**src/rtl/regfile_dump_uart_if.sv**
```systemverilog
// Debug-dump bus: request/snapshot in, serial line and status out.
interface regfile_dump_uart_if;
  logic         dumpReq;
  logic [175:0] regSnapshot;
  logic         txd;
  logic         busy;
  logic         done;

  // Requester side (drives the request and snapshot, watches the line)
  modport master (
    output dumpReq,
    output regSnapshot,
    input  txd,
    input  busy,
    input  done
  );

  // Dumper side
  modport slave (
    input  dumpReq,
    input  regSnapshot,
    output txd,
    output busy,
    output done
  );
endinterface

```
**src/rtl/regfile_dump_uart.sv**
```systemverilog
// Serialises a 176-bit register-file snapshot as a 24-byte 8N1 UART frame:
// header, R0..T big-endian per register, then XOR of the 22 data bytes.
module regfile_dump_uart #(
  parameter int          CLKS_PER_BIT = 96,
  parameter logic [7:0]  HEADER       = 8'hA5
) (
  input logic               CLK,
  input logic               RST,
  regfile_dump_uart_if.slave bus
);

  localparam int CNT_W = (CLKS_PER_BIT > 1) ? $clog2(CLKS_PER_BIT) : 1;
  localparam logic [CNT_W-1:0] CNT_MAX = CNT_W'(CLKS_PER_BIT - 1);
  localparam logic [4:0] LAST_BYTE = 5'd23;

  typedef enum logic [1:0] {IDLE, START, DATA, STOP} state_t;

  state_t           state;
  logic [CNT_W-1:0] cnt;
  logic [2:0]       bit_idx;
  logic [4:0]       byte_idx;
  logic [175:0]     shadow;
  logic [7:0]       checksum;
  logic [7:0]       cur_byte;
  logic [4:0]       reg_sel;
  logic [2:0]       next_bit;

  assign next_bit = bit_idx + 3'd1;
  assign reg_sel  = byte_idx - 5'd1;

  // Byte currently on the wire; checksum is recomputed from the frozen shadow
  always_comb begin
    checksum = 8'h00;
    for (int k = 0; k < 22; k++) checksum = checksum ^ shadow[175 - 8*k -: 8];
    cur_byte = 8'h00;
    if (byte_idx == 5'd0)           cur_byte = HEADER;
    else if (byte_idx == LAST_BYTE) cur_byte = checksum;
    else if (reg_sel < 5'd22)       cur_byte = shadow[175 - 8*int'(reg_sel) -: 8];
  end

  // Frame FSM; txd/busy/done are registered so the line is glitch-free
  always_ff @(posedge CLK) begin
    if (RST) begin
      state    <= IDLE;
      cnt      <= '0;
      bit_idx  <= 3'd0;
      byte_idx <= 5'd0;
      shadow   <= '0;
      bus.txd  <= 1'b1;
      bus.busy <= 1'b0;
      bus.done <= 1'b0;
    end else begin
      bus.done <= 1'b0;
      case (state)
        IDLE: begin
          bus.txd  <= 1'b1;
          bus.busy <= 1'b0;
          cnt      <= '0;
          bit_idx  <= 3'd0;
          byte_idx <= 5'd0;
          if (bus.dumpReq) begin
            shadow   <= bus.regSnapshot;
            state    <= START;
            bus.txd  <= 1'b0;
            bus.busy <= 1'b1;
          end
        end

        START: begin
          if (cnt == CNT_MAX) begin
            cnt     <= '0;
            bit_idx <= 3'd0;
            state   <= DATA;
            bus.txd <= cur_byte[0];
          end else begin
            cnt <= cnt + CNT_W'(1);
          end
        end

        DATA: begin
          if (cnt == CNT_MAX) begin
            cnt <= '0;
            if (bit_idx == 3'd7) begin
              state   <= STOP;
              bus.txd <= 1'b1;
            end else begin
              bit_idx <= next_bit;
              bus.txd <= cur_byte[next_bit];
            end
          end else begin
            cnt <= cnt + CNT_W'(1);
          end
        end

        STOP: begin
          if (cnt == CNT_MAX) begin
            cnt <= '0;
            if (byte_idx == LAST_BYTE) begin
              // Done cycle doubles as the one mandatory idle gap
              state    <= IDLE;
              byte_idx <= 5'd0;
              bus.busy <= 1'b0;
              bus.done <= 1'b1;
            end else begin
              byte_idx <= byte_idx + 5'd1;
              state    <= START;
              bus.txd  <= 1'b0;
            end
          end else begin
            cnt <= cnt + CNT_W'(1);
          end
        end

        default: state <= IDLE;
      endcase
    end
  end

endmodule
```
**src/flat_wrapper.sv**
```systemverilog
// flat-port wrapper written by rule: the top's interface ports become plain ports
module regfile_dump_uart_flat 
#(
  parameter int          CLKS_PER_BIT = 96,
  parameter logic [7:0]  HEADER       = 8'hA5
)
  (CLK, RST, bus_dumpReq, bus_regSnapshot, bus_txd, bus_busy, bus_done);
  regfile_dump_uart_if bus_i ();
  input logic CLK;
  input logic RST;
  input wire logic [$bits(bus_i.dumpReq)-1:0] bus_dumpReq;
  input wire logic [$bits(bus_i.regSnapshot)-1:0] bus_regSnapshot;
  output wire logic [$bits(bus_i.txd)-1:0] bus_txd;
  output wire logic [$bits(bus_i.busy)-1:0] bus_busy;
  output wire logic [$bits(bus_i.done)-1:0] bus_done;
  assign bus_i.dumpReq = bus_dumpReq;
  assign bus_i.regSnapshot = bus_regSnapshot;
  assign bus_txd = bus_i.txd;
  assign bus_busy = bus_i.busy;
  assign bus_done = bus_i.done;
  regfile_dump_uart #(.CLKS_PER_BIT(CLKS_PER_BIT), .HEADER(HEADER)) u_core (.CLK(CLK), .RST(RST), .bus(bus_i));
endmodule
```
**config.mk**
```make
export PLATFORM = ihp-sg13g2
export DESIGN_NAME = regfile_dump_uart_flat
export DESIGN_NICKNAME = d
export VERILOG_FILES = /design/src/rtl/regfile_dump_uart_if.sv /design/src/rtl/regfile_dump_uart.sv /design/src/flat_wrapper.sv
export SDC_FILE = /design/constraint.sdc
export NUM_CORES = 1
export LEC_CHECK = 0
export BUFFER_PORTS_ARGS = -buffer_cell sg13g2_buf_2
export CAP_MARGIN = 20
export CORE_MARGIN = 20
export CORE_UTILIZATION = 40
export DETAILED_ROUTE_END_ITERATION = 10
export GPL_TIMING_DRIVEN = 0
export PLACE_DENSITY_LB_ADDON = 0.15
export SLEW_MARGIN = 10
export SYNTH_ARGS = -nofsm -noshare
export SYNTH_HDL_FRONTEND = slang
export SYNTH_SLANG_ARGS = --single-unit
```
**constraint.sdc**
```tcl
create_clock -name CLK -period 4.3 [get_ports CLK]
set_clock_uncertainty 0.1 [all_clocks]
set_input_delay 0.215 -clock CLK [delete_from_list [all_inputs] [get_ports CLK]]
set_output_delay 0.215 -clock CLK [all_outputs]
set_load 0.02 [all_outputs]
```
==> results.txt, run 1 <==
Synth top area cells: dfrbpq_1 (45%), nand2_1 (13%), xnor2_1 (11%)
Final setup viols: 0
Kind of start point of the critical path: flip-flop
R2R Path End: u_core.bus.txd$_SDFFE_PP1P_
Fmax: 373 MHz
Worst Setup End Kind: flip-flop
Worst-case reg-to-reg path depth: 14
CTS H-tree lvls: 5
TAP cells: 0
Die height: 270 µm
Reg-to-reg startpoint: u_core.byte_idx[1]$_SDFFE_PP0P_
Post-CTS Resized: 0
Root buffer selected by CTS: buf_8
Most common cell in the netlist: nand2_1
Hold Crit Start: RST
Core ar.: 52000 µm²
Fin crit share: 62.4%
ANT cells: 0
Synth Register Bits: 196
Synthesis Warnings: 1
Max Slew Vio Count: 0
Cell variety after synth: 37
Share of layout cells above drive strength 1: 13.3%
Clk buf depth: 3
# IOs: 182
Pwr dens: 169 nW/µm²
Result of the run: finished with violations
DRC viols: 0
Sink Count: 196
DR iter-0 viols: 764
WP data arrival: 2840 ps
Min Tclk post-route: 2680 ps
Max-Cap Viols: 0
Vias in the first global route: 12000
Largest net degree at the start of global routing: 17
Area delta synth->final: 38.6%
Pins over their fanout limit: 1
Metal4 routed WL: 3.78 mm
Vias: 11500
Final TNS setup: 0 ps
Failing checks: max-fanout violations
Routed WL per cell: 30.9 µm
Initial antenna violation count: 0
R2R setup slack: 1620 ps
Critical path destination: u_core.bus.txd$_SDFFE_PP1P_
Unrepaired setup endpoints after global routing: no
Total CTS buffers: 49
Final wirelength: 63.0 mm
Global Route Usage Sum: 11.2%
HP Class: input pin to flip-flop
Grt total ovfl: 0
Worst skew pair latency: 390 ps
Mean Syn Cell Area: 15.8 µm²
Leakage power: 1610 nW
Worst-path clk slew: 30 ps
GPL Wtd Cong: 0.586
Quantity of I/O buffers inserted on ports: 180
Critical path required time: 4460 ps
Worst VDD drop: 20.5 mV
Initial core utilization: 40.7%
Final HPWL DP: 50.7 mm
Remaining antenna violation count: 0
CP max FO: 8
Final core occ: 56.4%
Row count: 60
Final-report hold violation count: 0
Slew @ Worst Pin: 422 ps
Yosys top cell area share: 45.4%
Worst Setup Path Type: flip-flop to flip-flop
Register area share after synthesis: 45.4%
Crit. Startpoint: u_core.byte_idx[1]$_SDFFE_PP0P_
Die Span X: 270 µm
Metal2 Routed Length: 30.6 mm
Synth Flop Type: dfrbpq_1
Area leader, netlist: dfrbpq_1
Syn Inst Count: 1336
First drt pass iteration count: 4
CTS tree: built
Final net count: 2212
Drt via density: 5.67
First-pass GRT wire length: 91.1 mm
Die area: 72900 µm²
Max_slew headroom: 83.2%
Synth top cells by count: nand2_1 (379), a21oi_1 (204), dfrbpq_1 (196)
Metal3 routed wirelength: 28.5 mm
Synthesized area: 21200 µm²
[layout by cell type, fill, tap and decap left out, drive strengths merged, types with 5 or more instances in the layout]
cell         Yosys  final
and2             8      8
nand2          380    380
a21o             6      6
tiehi            1    196
xor2            13     13
nand3           17     17
dfrbpq         196    196
inv             18     22
mux4            16     16
a221oi          27     27
nor4             5      5
a22oi           22     22
mux2            30     30
nand2b           8      8
buf            103    424
nor2            31     31
dlygate4sd3      0    179
o21ai           36     36
nor3            14     14
a21oi          204    204
xnor2          162    162
or2              7      7
nor2b           17     17
[final cells by class]
type,instances,area [µm²]
fillers,2836,22700
inverters,18,103
repair buffers,451,5220
flip-flops and latches,196,9600
tie cells,196,1420
clock inverters,4,21.8
clock buffers,49,1500
multi-input cells,1018,10500
plain buffers,103,980
[how the worst min path moves through the flow]
stage                                               to  slack [ps]  depth (start not counted)
after CTS                 u_core.bus.busy$_SDFFE_PP0P_         120                          4
after global routing      u_core.bus.busy$_SDFFE_PP0P_          40                          4
after detailed placement      u_core.cnt[0]$_SDFF_PP0_         190                          1
after floorplan               u_core.cnt[0]$_SDFF_PP0_         170                          1
final                     u_core.bus.busy$_SDFFE_PP0P_         130                          4
after global placement        u_core.cnt[0]$_SDFF_PP0_         180                          1
[stage by stage]
step                      cell area, µm²  total power [mW]  hold slack, ps  setup slack, ps  std cells
after global routing               29300              5.13            43.8             1610       2035
final                              29300              4.97             126             1620       2035
after global placement             24200              3.18             184             2450       1711
after CTS                          29300              4.98             124             1670       2032
after floorplan                    22600              2.99             170             2770       1531
after detailed placement           24900              3.20             190             1660       1800
[registers in the layout (all words and copies together), names as in the netlist]
register,count
u_core.bus.done,1
u_core.bus.txd,1
u_core.shadow,176
u_core.state,2
u_core.bus.busy,1
u_core.byte_idx,5
u_core.cnt,7
u_core.bit_idx,3
[critical path, cell delays in order (launching register included)]
cell	delay, ps
dfrbpq_1	210
buf_16	100
buf_16	70
buf_1	240
buf_4	200
buf_1	270
buf_4	200
buf_1	270
mux4_1	200
nand2_1	50
o21ai_1	70
a221oi_1	180
o21ai_1	120
a221oi_1	210
o21ai_1	90
[power breakdown]
| part | switching [mW] | internal, mW |
|---|---|---|
| sequential | 0.0775 | 2.58 |
| combinational | 0.301 | 0.330 |
| clock | 0.568 | 1.11 |
| total | 0.946 | 4.02 |
[layer usage]
| metal | track usage (%) | part of all wire (%) | up-vias |
|---|---|---|---|
| Metal4 | 0.883 | 6.0 | 9 |
| Metal3 | 18.4 | 45 | 414 |
| Metal2 | 26.7 | 49 | 5257 |
| Metal1 | - | - | 5860 |
| Metal5 | 0 | 0.13 | - |
[kinds of logic (layout without fill, tap and decap cells)]
kind of cell | after synthesis | after routing | share of synthesized area (%)
simple gates | 502 | 502 | 18.4
compound gates | 295 | 295 | 13.6
flops | 196 | 196 | 45.4
xor+xnor | 175 | 175 | 12.0
buf+inv | 121 | 625 | 5.12
mux | 46 | 46 | 5.45
other cells | 1 | 196 | 0.0343
[what timing repair did]
item                      CTS  global route
setup buffers               0             0
hold endpoints to repair  177             0
hold buffers              179             0
Power figures use the tool's default switching activity.
==> run 2: changes to the inputs <==
clock period = 2.45 ns   (was 4.3 ns; I/O delays follow)
==> run 2 against run 1 <==
  * Non-clock buffer count is 1 higher
  * Clock power is 75% higher
  * Worst hold slack better by 55 ps
  * The run ends with max-fanout violations, negative setup slack unresolved
==> results.txt, run 2 (synthesis gave the netlist of run 1 again) <==
Initial core utilization: 40.7%
Design area: 29400 µm²
Share of layout cells above drive strength 1: 13.5%
CP peak stage delay: 240 ps
Critical path's most frequent cell: o21ai_1
Fmax: 407 MHz
# IOs: 182
Worst VDD drop: 35.6 mV
Vias: 11600
Placed Area: 24900 µm²
Number of flip-flops in the largest register: 176
Critical path required time: 2610 ps
Leakage power: 1610 nW
Row count: 60
Failing checks: max-fanout violations, negative setup slack
Commonest non-fill, non-tap cell in the layout: nand2_1
Max Slew Vio Count: 0
Final wirelength: 63.0 mm
Remaining antenna violation count: 0
Internal power: 7.06 mW
CP max FO: 8
Unrepaired setup endpoints after global routing: no
Die Span X: 270 µm
Metal3 routed wirelength: 28.4 mm
Clock Power Share: 33.7%
Largest net degree at the start of global routing: 17
Die height: 270 µm
Final-report hold violation count: 0
Worst Setup End Kind: flip-flop
Flop pwr share: 53.6%
TAP cells: 0
Root buffer selected by CTS: buf_8
DRC viols: 0
Gate power share: 12.7%
Sw frac: 19.0%
CP Cell Sequence: buf_16 -> buf_16 -> buf_1 -> buf_4 -> buf_2 -> buf_4 -> buf_2 -> mux4_1 -> nand2_1 -> o21ai_1 -> a221oi_1 -> o21ai_1 -> a221oi_1 -> o21ai_1
CTS tree: built
Final net count: 2213
First drt pass iteration count: 4
Fin crit share: 100%
Most frequent cells in the layout: nand2_1 (379), a21oi_1 (204), buf_2 (203)
Sink Count: 196
Global Route Usage Sum: 11.2%
CTS H-tree lvls: 5
ANT cells: 0
Total CTS buffers: 49
Slew @ Worst Pin: 373 ps
WP data arrival: 2620 ps
Metal2 Routed Length: 30.5 mm
Clk buf depth: 3
Min Tclk post-route: 2460 ps
Pwr dens: 297 nW/µm²
Result of the run: finished with violations
Worst-path clk slew: 30 ps
NetSw: 1.66 mW
Metal4 routed WL: 4.03 mm
Max-Cap Viols: 0
Largest regs: u_core.shadow (176), u_core.cnt (7), u_core.byte_idx (5)
Initial antenna violation count: 0
Drt via density: 5.68
Max_slew headroom: 85.1%
Biggest register: u_core.shadow
Worst Setup Path Type: flip-flop to flip-flop
First-pass GRT wire length: 91.1 mm
Area delta synth->final: 38.7%
Final setup margin: -6.35 ps
Pins over their fanout limit: 1
R2R setup slack: -6 ps
Routed WL per cell: 30.9 µm
Quantity of I/O buffers inserted on ports: 180
Core ar.: 52000 µm²
DR iter-0 viols: 742
Final TNS setup: -6.35 ps
HP Class: input pin to flip-flop
Vias in the first global route: 12000
Final setup viols: 1
Kind of start point of the critical path: flip-flop
Final HPWL DP: 50.7 mm
Grt total ovfl: 0
Worst skew pair latency: 390 ps
Slowest-stage cell, CP: buf_1
Die area: 72900 µm²
GPL Wtd Cong: 0.586
==> run 2: changes by cell type in the layout (fill, tap and decap cells not counted), sizes merged <==
cell	delta
dlygate4sd3	+1
==> run 2: area by class of cell <==
class / count / area, µm²
plain buffers: 103 / 980
clock buffers: 49 / 1500
clock inverters: 4 / 21.8
fillers: 2834 / 22700
inverters: 18 / 103
multi-input cells: 1018 / 10500
flip-flops and latches: 196 / 9600
tie cells: 196 / 1420
repair buffers: 452 / 5250
==> run 2: power groups by stage <==
stage                     Sequential (mW)  Clock, mW  Combinational (mW)
final                                4.67       2.94                1.11
after global routing                 4.68       3.12                1.20
after global placement               4.71          0               0.868
after CTS                            4.67       2.98                1.09
after detailed placement             4.71          0               0.907
after floorplan                      4.64          0               0.609
==> run 2: worst paths after layout <==
kind	from	end	cells after the start
max reg2reg	u_core.byte_idx[1]$_SDFFE_PP0P_	u_core.bus.txd$_SDFFE_PP1P_	14
max	u_core.byte_idx[1]$_SDFFE_PP0P_	u_core.bus.txd$_SDFFE_PP1P_	14
min	bus_regSnapshot[85]	u_core.shadow[85]$_SDFFE_PP0P_	4
min reg2reg	u_core.cnt[0]$_SDFF_PP0_	u_core.cnt[0]$_SDFF_PP0_	1
==> run 2: timing repair <==
action	CTS	global route
endpoints found under the setup margin	1	38
hold buffers	179	1
endpoints found under the hold margin	178	3
setup buffers	0	0
resized for setup	3	1
==> run 2: critical path: cells and delay by family, from the launching register on <==
family | cells | cell delay [ps]
buffers and inverters | 7 | 1140
muxes | 1 | 170
DFF | 1 | 210
and+or+nand+nor | 1 | 50
AOI/OAI and AO/OA | 5 | 680
==> run 2: layer usage <==
layer,GRT usage [%],up-vias,share of wire [%]
Metal5,0,-,0.019
Metal4,0.841,4,6.4
Metal3,18.3,426,45
Metal2,26.7,5263,48
Metal1,-,5864,-
==> run 2: stage by stage <==
stage / setup slack, ps / hold WS [ps] / std cells / power (mW) / utilization (%)
after floorplan: 920 / 128 / 1531 / 5.25 / -
after global placement: 596 / 184 / 1711 / 5.57 / 46.5
after detailed placement: -189 / 190 / 1800 / 5.62 / 47.8
after CTS: 65.8 / 31.2 / 2032 / 8.74 / 56.3
after global routing: 34.8 / 82.4 / 2036 / 9.00 / 56.4
final: -6.35 / 181 / 2036 / 8.72 / 56.4
==> run 3: changes to the inputs <==
CORE_UTILIZATION = 45   (was 40)
==> run 3 against run 2 <==
  * The run ends with max-fanout violations unresolved
  * Global-route usage rose by 1.0 points
  * Sequential share of layout area hardly changed
  * Flip-flop and latch count stayed put
  * Combinational power barely moved
  * Sequential power barely moved
  * Cell area barely moved
  * Non-clock buffer count is 1 lower
  * Power grew 0.17%
  * Worst hold slack worse by 5.6 ps
  * Routed wire length decreased by 2.7%
  * Critical path type unchanged
  * Largest cell class unchanged
  * Largest power group unchanged
==> results.txt, run 3 (synthesis gave the netlist of run 1 again) <==
Pwr dens: 298 nW/µm²
Design area: 29300 µm²
Pins over their fanout limit: 1
Sink Count: 196
Most frequent cells in the layout: nand2_1 (379), buf_2 (205), a21oi_1 (204)
Number of flip-flops in the largest register: 176
CTS tree: built
HP Class: input pin to flip-flop
Critical path required time: 2610 ps
Largest regs: u_core.shadow (176), u_core.cnt (7), u_core.byte_idx (5)
WP data arrival: 2490 ps
Commonest non-fill, non-tap cell in the layout: nand2_1
Final wirelength: 61.3 mm
Post-CTS setup buffer count: 0
Clk buf depth: 3
Grt total ovfl: 0
Quantity of I/O buffers inserted on ports: 180
Worst VDD drop: 15.7 mV
Core ar.: 45800 µm²
# IOs: 182
Clock Power Share: 33.9%
Fin crit share: 95.2%
ANT cells: 0
CTS H-tree lvls: 5
Routed WL per cell: 30.1 µm
Vias in the first global route: 12100
Failing checks: max-fanout violations
Worst Setup Path Type: flip-flop to flip-flop
NetSw: 1.67 mW
Worst Setup End Kind: flip-flop
Final TNS setup: 0 ps
Final-report hold violation count: 0
Max-Cap Viols: 0
Slowest-stage cell, CP: buf_1
Min-Delay Path Depth: 4
Gate power share: 12.7%
TAP cells: 0
Max_slew headroom: 87.0%
Total CTS buffers: 49
DRC viols: 0
Largest net degree at the start of global routing: 17
Initial core utilization: 46.2%
Row count: 56
Die Span X: 257 µm
Die area: 66000 µm²
First drt pass iteration count: 5
Initial antenna violation count: 0
Worst skew pair latency: 390 ps
CP Cell Sequence: buf_8 -> buf_8 -> buf_2 -> buf_8 -> buf_2 -> buf_2 -> buf_1 -> o21ai_1 -> o21ai_1 -> a221oi_1 -> o21ai_1 -> a221oi_1 -> o21ai_1
Final HPWL DP: 48.2 mm
Min Tclk post-route: 2330 ps
CP peak stage delay: 240 ps
Internal power: 7.06 mW
Area delta synth->final: 38.7%
Critical path's most frequent cell: o21ai_1
Root buffer selected by CTS: buf_8
CP max FO: 8
Final Hold Slack: 176 ps
Kind of start point of the critical path: flip-flop
Placed Area: 24800 µm²
Leakage power: 1230 nW
Die height: 257 µm
Sw frac: 19.1%
Slew @ Worst Pin: 327 ps
Global Route Usage Sum: 12.3%
First-pass GRT wire length: 90.5 mm
Worst-path clk slew: 30 ps
Biggest register: u_core.shadow
Flop pwr share: 53.4%
Final net count: 2212
Fmax: 429 MHz
Share of layout cells above drive strength 1: 13.7%
Result of the run: finished with violations
Worst-case reg-to-reg path depth: 13
Max Slew Vio Count: 0
Vias: 11600
Final core occ: 64.0%
Unrepaired setup endpoints after global routing: no
Remaining antenna violation count: 0
Drt via density: 5.71
Final setup viols: 0
DR iter-0 viols: 717
GPL Wtd Cong: 0.591
## run 3: cell types whose count changed in the layout (fill, tap and decap cells not counted)
| cell | previous run | this run |
|---|---|---|
| buf_1 | 157 | 154 |
| buf_4 | 10 | 11 |
| buf_2 | 203 | 205 |
| dlygate4sd3_1 | 180 | 179 |
## run 3: final timing paths
path	startpoint	end	slack [ps]
setup / recovery	u_core.byte_idx[0]$_SDFFE_PP0P_	u_core.bus.txd$_SDFFE_PP1P_	120
hold / removal	bus_regSnapshot[96]	u_core.shadow[96]$_SDFFE_PP0P_	180
setup reg to reg	u_core.byte_idx[0]$_SDFFE_PP0P_	u_core.bus.txd$_SDFFE_PP1P_	120
hold reg to reg	u_core.cnt[0]$_SDFF_PP0_	u_core.cnt[0]$_SDFF_PP0_	200
## run 3: layout make-up
class / count / area (µm²)
Buffer: 103 / 980
Tie cell: 196 / 1420
Multi-Input combinational cell: 1018 / 10500
Timing Repair Buffer: 451 / 5240
Clock inverter: 4 / 21.8
Sequential cell: 196 / 9600
Inverter: 18 / 103
Fill cell: 2317 / 16500
Clock buffer: 49 / 1500
## run 3: power by group through the flow
stage	sequential [mW]	clock, mW	combinational [mW]
after floorplan	4.64	0	0.609
after global placement	4.70	0	0.869
after detailed placement	4.70	0	0.906
after CTS	4.67	2.98	1.09
after global routing	4.68	3.12	1.20
final	4.67	2.96	1.11
## run 3: routing by layer
layer / vias up / wire length [µm] / track usage (%)
Metal1: 5862 / - / -
Metal5: - / 196 / 0.0473
Metal4: 15 / 4390 / 1.07
Metal3: 463 / 26500 / 19.2
Metal2: 5270 / 30200 / 30.0
## run 3: critical path, delay by kind of cell (launching register included)
family          cells  cell delay, ps
compound gates      6             760
buf+inv             7            1140
flops               1             190
## run 3: stage by stage
step / power [mW] / worst slack [ps] / instances
after floorplan: 5.25 / 920 / 1531
after global placement: 5.57 / 556 / 1711
after detailed placement: 5.61 / -266 / 1798
after CTS: 8.73 / 4.92 / 2030
after global routing: 9.00 / 23.3 / 2035
final: 8.73 / 118 / 2035
## run 3: timing repair
item                                    in CTS  in global routing
endpoints found under the setup margin       1                  1
hold buffers                               179                  0
endpoints found under the hold margin      178                  0
cloned                                       0                  0
pin swaps                                    0                  2
gates resized for setup                      4                  4
